## src/rtl/delay_3_if.sv

```systemverilog
// rtl/delay_3_if.sv - data bundle for the fixed three-stage delay pipeline
//
// Purpose: carries the datapath into and out of delay_3.
// Signals:
//   input_i   WIDTH  value sampled by the pipeline on every rising clock edge
//   output__  WIDTH  value leaving the pipeline, three edges after sampling
// Modports:
//   master  drives input_i, observes output__ (the producer/consumer side)
//   slave   observes input_i, drives output__ (the delay_3 side)

interface delay_3_if #(
    parameter int WIDTH = 8
);
    logic [WIDTH-1:0] input_i;
    logic [WIDTH-1:0] output__;

    modport master (
        output input_i,
        input  output__
    );

    modport slave (
        input  input_i,
        output output__
    );
endinterface

```

## src/rtl/delay_3.sv

```systemverilog
// rtl/delay_3.sv - fixed three-stage register delay, no flow control
//
// Purpose: an input value appears on the output exactly three rising clock
// edges after it was sampled. Used as the reference basic pipeline and as a
// generic 3-cycle alignment delay for datapath signals.
// Ports:
//   clk_i     in   1      single clock, all state updates on the rising edge
//   rst_n_i   in   1      asynchronous-assert, active-low reset; release is
//                         expected synchronous to clk_i (no internal synchroniser)
//   bus       slave       input_i (sampled every edge) / output__ (stage-3 register)
// Parameters:
//   WIDTH     data width of the bus and of every stage (depth fixed at 3)

module delay_3 #(
    parameter int WIDTH = 8
) (
    input  logic     clk_i,
    input  logic     rst_n_i,
    delay_3_if.slave bus
);

    logic [WIDTH-1:0] s1;
    logic [WIDTH-1:0] s2;
    logic [WIDTH-1:0] s3;

    // Reset clears every stage at once, so in-flight data is flushed and the
    // output reads zero for three edges after release.
    always_ff @(posedge clk_i or negedge rst_n_i) begin
        if (!rst_n_i) begin
            s1 <= '0;
            s2 <= '0;
            s3 <= '0;
        end else begin
            s1 <= bus.input_i;
            s2 <= s1;
            s3 <= s2;
        end
    end

    // Output is taken straight from the last register: no path from input_i.
    assign bus.output__ = s3;

endmodule

```

## src/flat_wrapper.sv

```systemverilog
// flat-port wrapper written by rule: the top's interface ports become plain ports
module delay_3_flat 
#(
    parameter int WIDTH = 8
)
  (clk_i, rst_n_i, bus_input_i, bus_output__);
  delay_3_if #(.WIDTH(WIDTH)) bus_i ();
  input  logic clk_i;
  input  logic rst_n_i;
  input wire logic [$bits(bus_i.input_i)-1:0] bus_input_i;
  output wire logic [$bits(bus_i.output__)-1:0] bus_output__;
  assign bus_i.input_i = bus_input_i;
  assign bus_output__ = bus_i.output__;
  delay_3 #(.WIDTH(WIDTH)) u_core (.clk_i(clk_i), .rst_n_i(rst_n_i), .bus(bus_i));
endmodule
```

## config.mk

```make
export PLATFORM = ihp-sg13g2
export DESIGN_NAME = delay_3_flat
export DESIGN_NICKNAME = d
export VERILOG_FILES = /design/src/rtl/delay_3_if.sv /design/src/rtl/delay_3.sv /design/src/flat_wrapper.sv
export SDC_FILE = /design/constraint.sdc
export NUM_CORES = 1
export LEC_CHECK = 0
export BUFFER_PORTS_ARGS = -buffer_cell sg13g2_buf_2
export CORE_MARGIN = 25
export CORE_UTILIZATION = 30
export DETAILED_ROUTE_END_ITERATION = 16
export PLACE_DENSITY = 0.59
export SLEW_MARGIN = 30
export SYNTH_ARGS = -nofsm -noshare
export SYNTH_HDL_FRONTEND = slang
export SYNTH_SLANG_ARGS = --single-unit
```

## constraint.sdc

```tcl
create_clock -name clk_i -period 0.8 [get_ports clk_i]
set_input_delay 0.16 -clock clk_i [delete_from_list [all_inputs] [get_ports clk_i]]
set_output_delay 0.16 -clock clk_i [all_outputs]
set_load 0.01 [all_outputs]
```

==> results.py <==
metrics = {
    "outcome": {
        "outcome": "complete, no violations",
    },
    "clocking": {
        "postCtsSetupBuffers": 0,
        "clkLatencyLatePin_ps": 180,
        "cts_resized": 0,
        "cts_made_buffers": 5,
        "cts_tree": "done",
        "cts_hold_buf": 0,
        "cts.sinks": 24,
        "clkTransAtPathRegs_ps": 60,
        "htree_levels": 2,
        "clock_path_buffers": 2,
        "cts-root-buf": "buf_2",
    },
    "routing": {
        "drc": 0,
        "wl_um": 1280,
        "postRouteAntennaNets": 0,
        "num_vias": 261,
        "viasPerCell": 5.22,
        "first_iter_violations": 17,
        "post_drt_wl_per_cell_um": 25.5,
        "first_pass_iters": 4,
    },
    "global_route": {
        "grt_antenna_before_repair": 0,
        "grt_max_degree": 9,
        "grt.overflow.total": 0,
        "grt_pass1_wl_um": 1910,
        "grt_pass1_vias": 321,
        "grt_usage_pct": 1.70,
    },
    "pwr": {
        "power_switching_uw": 234,
        "p_clk_share_pct": 16.2,
        "p_seq_share_pct": 81.1,
        "swShare_pct": 11.6,
        "power_density_nw_per_um2": 1420,
        "p_comb_share_pct": 2.7,
        "peakVddDrop_v": 0.00496,
        "internal_power_mw": 1.78,
        "power.total_mw": 2.02,
        "p_leak_nw": 153,
    },
    "synthesis": {
        "netlist_area_um2": 1180,
        "ys_warn_count": 1,
        "yosysTopAreaCell": "dfrbpq_1",
        "ys_seq_elements": 24,
        "syn_nets": 34,
        "synth_top_area_share_pct": 100,
        "ys_seq_area_share_pct": 100,
        "syn_avg_cell_area_um2": 49.0,
        "yosys-top-cells-area": "dfrbpq_1",
        "syn_inst": 24,
        "synth_cell_types": 1,
    },
    "cells_and_area": {
        "drive_gt1_share_pct": 46.0,
        "fin_nets": 62,
        "finish.utilization_pct": 37.9,
        "antenna_cells": 0,
        "multi_input_area_um2": 0,
        "area_growth_pct": 20.8,
        "final_cells": 50,
        "fin_area_um2": 1420,
        "multiInputCombCellCount": 0,
    },
    "placed_design": {
        "dp_slack_ps": 33.5,
        "dp_cells": 45,
        "finalWeightedCongestion": 0.504,
        "io_buffers": 17,
        "place_area_um2": 1380,
        "post-dp-hpwl_um": 976,
    },
    "floorplan": {
        "die_area_um2": 12700,
        "die_w_um": 113,
        "tap_cells": 0,
        "initial_core_util_pct": 31.4,
        "rows": 16,
        "core-area_um2": 3740,
        "ioPinCount": 18,
        "fp.dieH_um": 113,
    },
    "setup_path": {
        "reg2reg_slack_ps": 510,
        "cp_data_arrival_time_ps": 440,
        "slowest_delay_ps": 180,
        "critPathBufInv": 1,
        "cpLargestDelayFamily": "flip-flops",
        "crit_chain": "buf_2",
        "start_kind": "register",
        "cpMaxStageDelayCell": "dfrbpq_1",
        "crit_path_max_fanout": 1,
        "worstSetupEndpointType": "primary output",
        "required_ps": 640,
        "criticalPathCategory": "reg2out",
    },
    "hold_path": {
        "hp-class": "in2reg",
    },
    "sta": {
        "timing.setup.tns_ps": 0,
        "fmax_ghz": 1.66,
        "worst_pin_slew_ps": 209,
        "maxSlewHeadroom_pct": 91.7,
        "final.setup.worst_slack_ps": 198,
        "hold_slack_ps": 57.1,
        "slew_viol_final": 0,
        "rsz0062_at_grt": "false",
        "hold_viol_final": 0,
        "setup_viol": 0,
        "skew_ps": 2.30,
        "fin_crit_sh_pct": 75.2,
        "min_period_ps": 602,
        "drv_fanout": 0,
    },
    "flow_run": {
        "max-cap-violations": 0,
    },
}
-- area by class of cell --
cell class,instances,area [um2]
repair buffers,21,200
fillers,231,2320
flip-flops and latches,24,1180
clock buffers,5,45.4
-- path summary, 6_finish.rpt --
path	start	endpoint	cells past startpoint
worst max-delay path	u_core.bus.output__[7]$_DFF_PN0_	bus_output__[7]	1
worst min-delay path	bus_input_i[2]	u_core.s1[2]$_DFF_PN0_	1
worst max register to register	u_core.s1[4]$_DFF_PN0_	u_core.s2[4]$_DFF_PN0_	0
worst min register to register	u_core.s1[3]$_DFF_PN0_	u_core.s2[3]$_DFF_PN0_	0
max in group asynchronous	rst_n_i	u_core.bus.output__[0]$_DFF_PN0_	3
min in group asynchronous	rst_n_i	u_core.s1[2]$_DFF_PN0_	1
-- synthesized netlist by cell type --
cell	n
dfrbpq_1	24
-- registers in the layout, indices dropped and copies added, names as in the netlist --
name and count:
u_core.bus.output__ 8, u_core.s1 8, u_core.s2 8
-- cell usage in the layout, fill, tap and decap left out --
master,n
buf_2,22
buf_8,1
buf_1,3
dfrbpq_1,24
-- power by group through the flow --
stage | clock network (mW) | logic, mW | registers [mW]
floorplan | 0 | 0 | 1.66
global placement | 0 | 0.0535 | 1.66
detailed placement | 0 | 0.0560 | 1.66
CTS | 0.346 | 0.0560 | 1.63
finish | 0.327 | 0.0539 | 1.64
global route | 0.396 | 0.0596 | 1.63
-- metal layers --
layer	vias to the layer above	track usage (%)	wire, um
Metal1	148	-	-
Metal2	113	3.49	502
Metal3	0	3.32	774
Metal4	0	0	0
Metal5	-	0	0
-- cell families after synthesis --
group	share of synthesized area [%]
flops	100
Power figures use the tool's default switching activity.
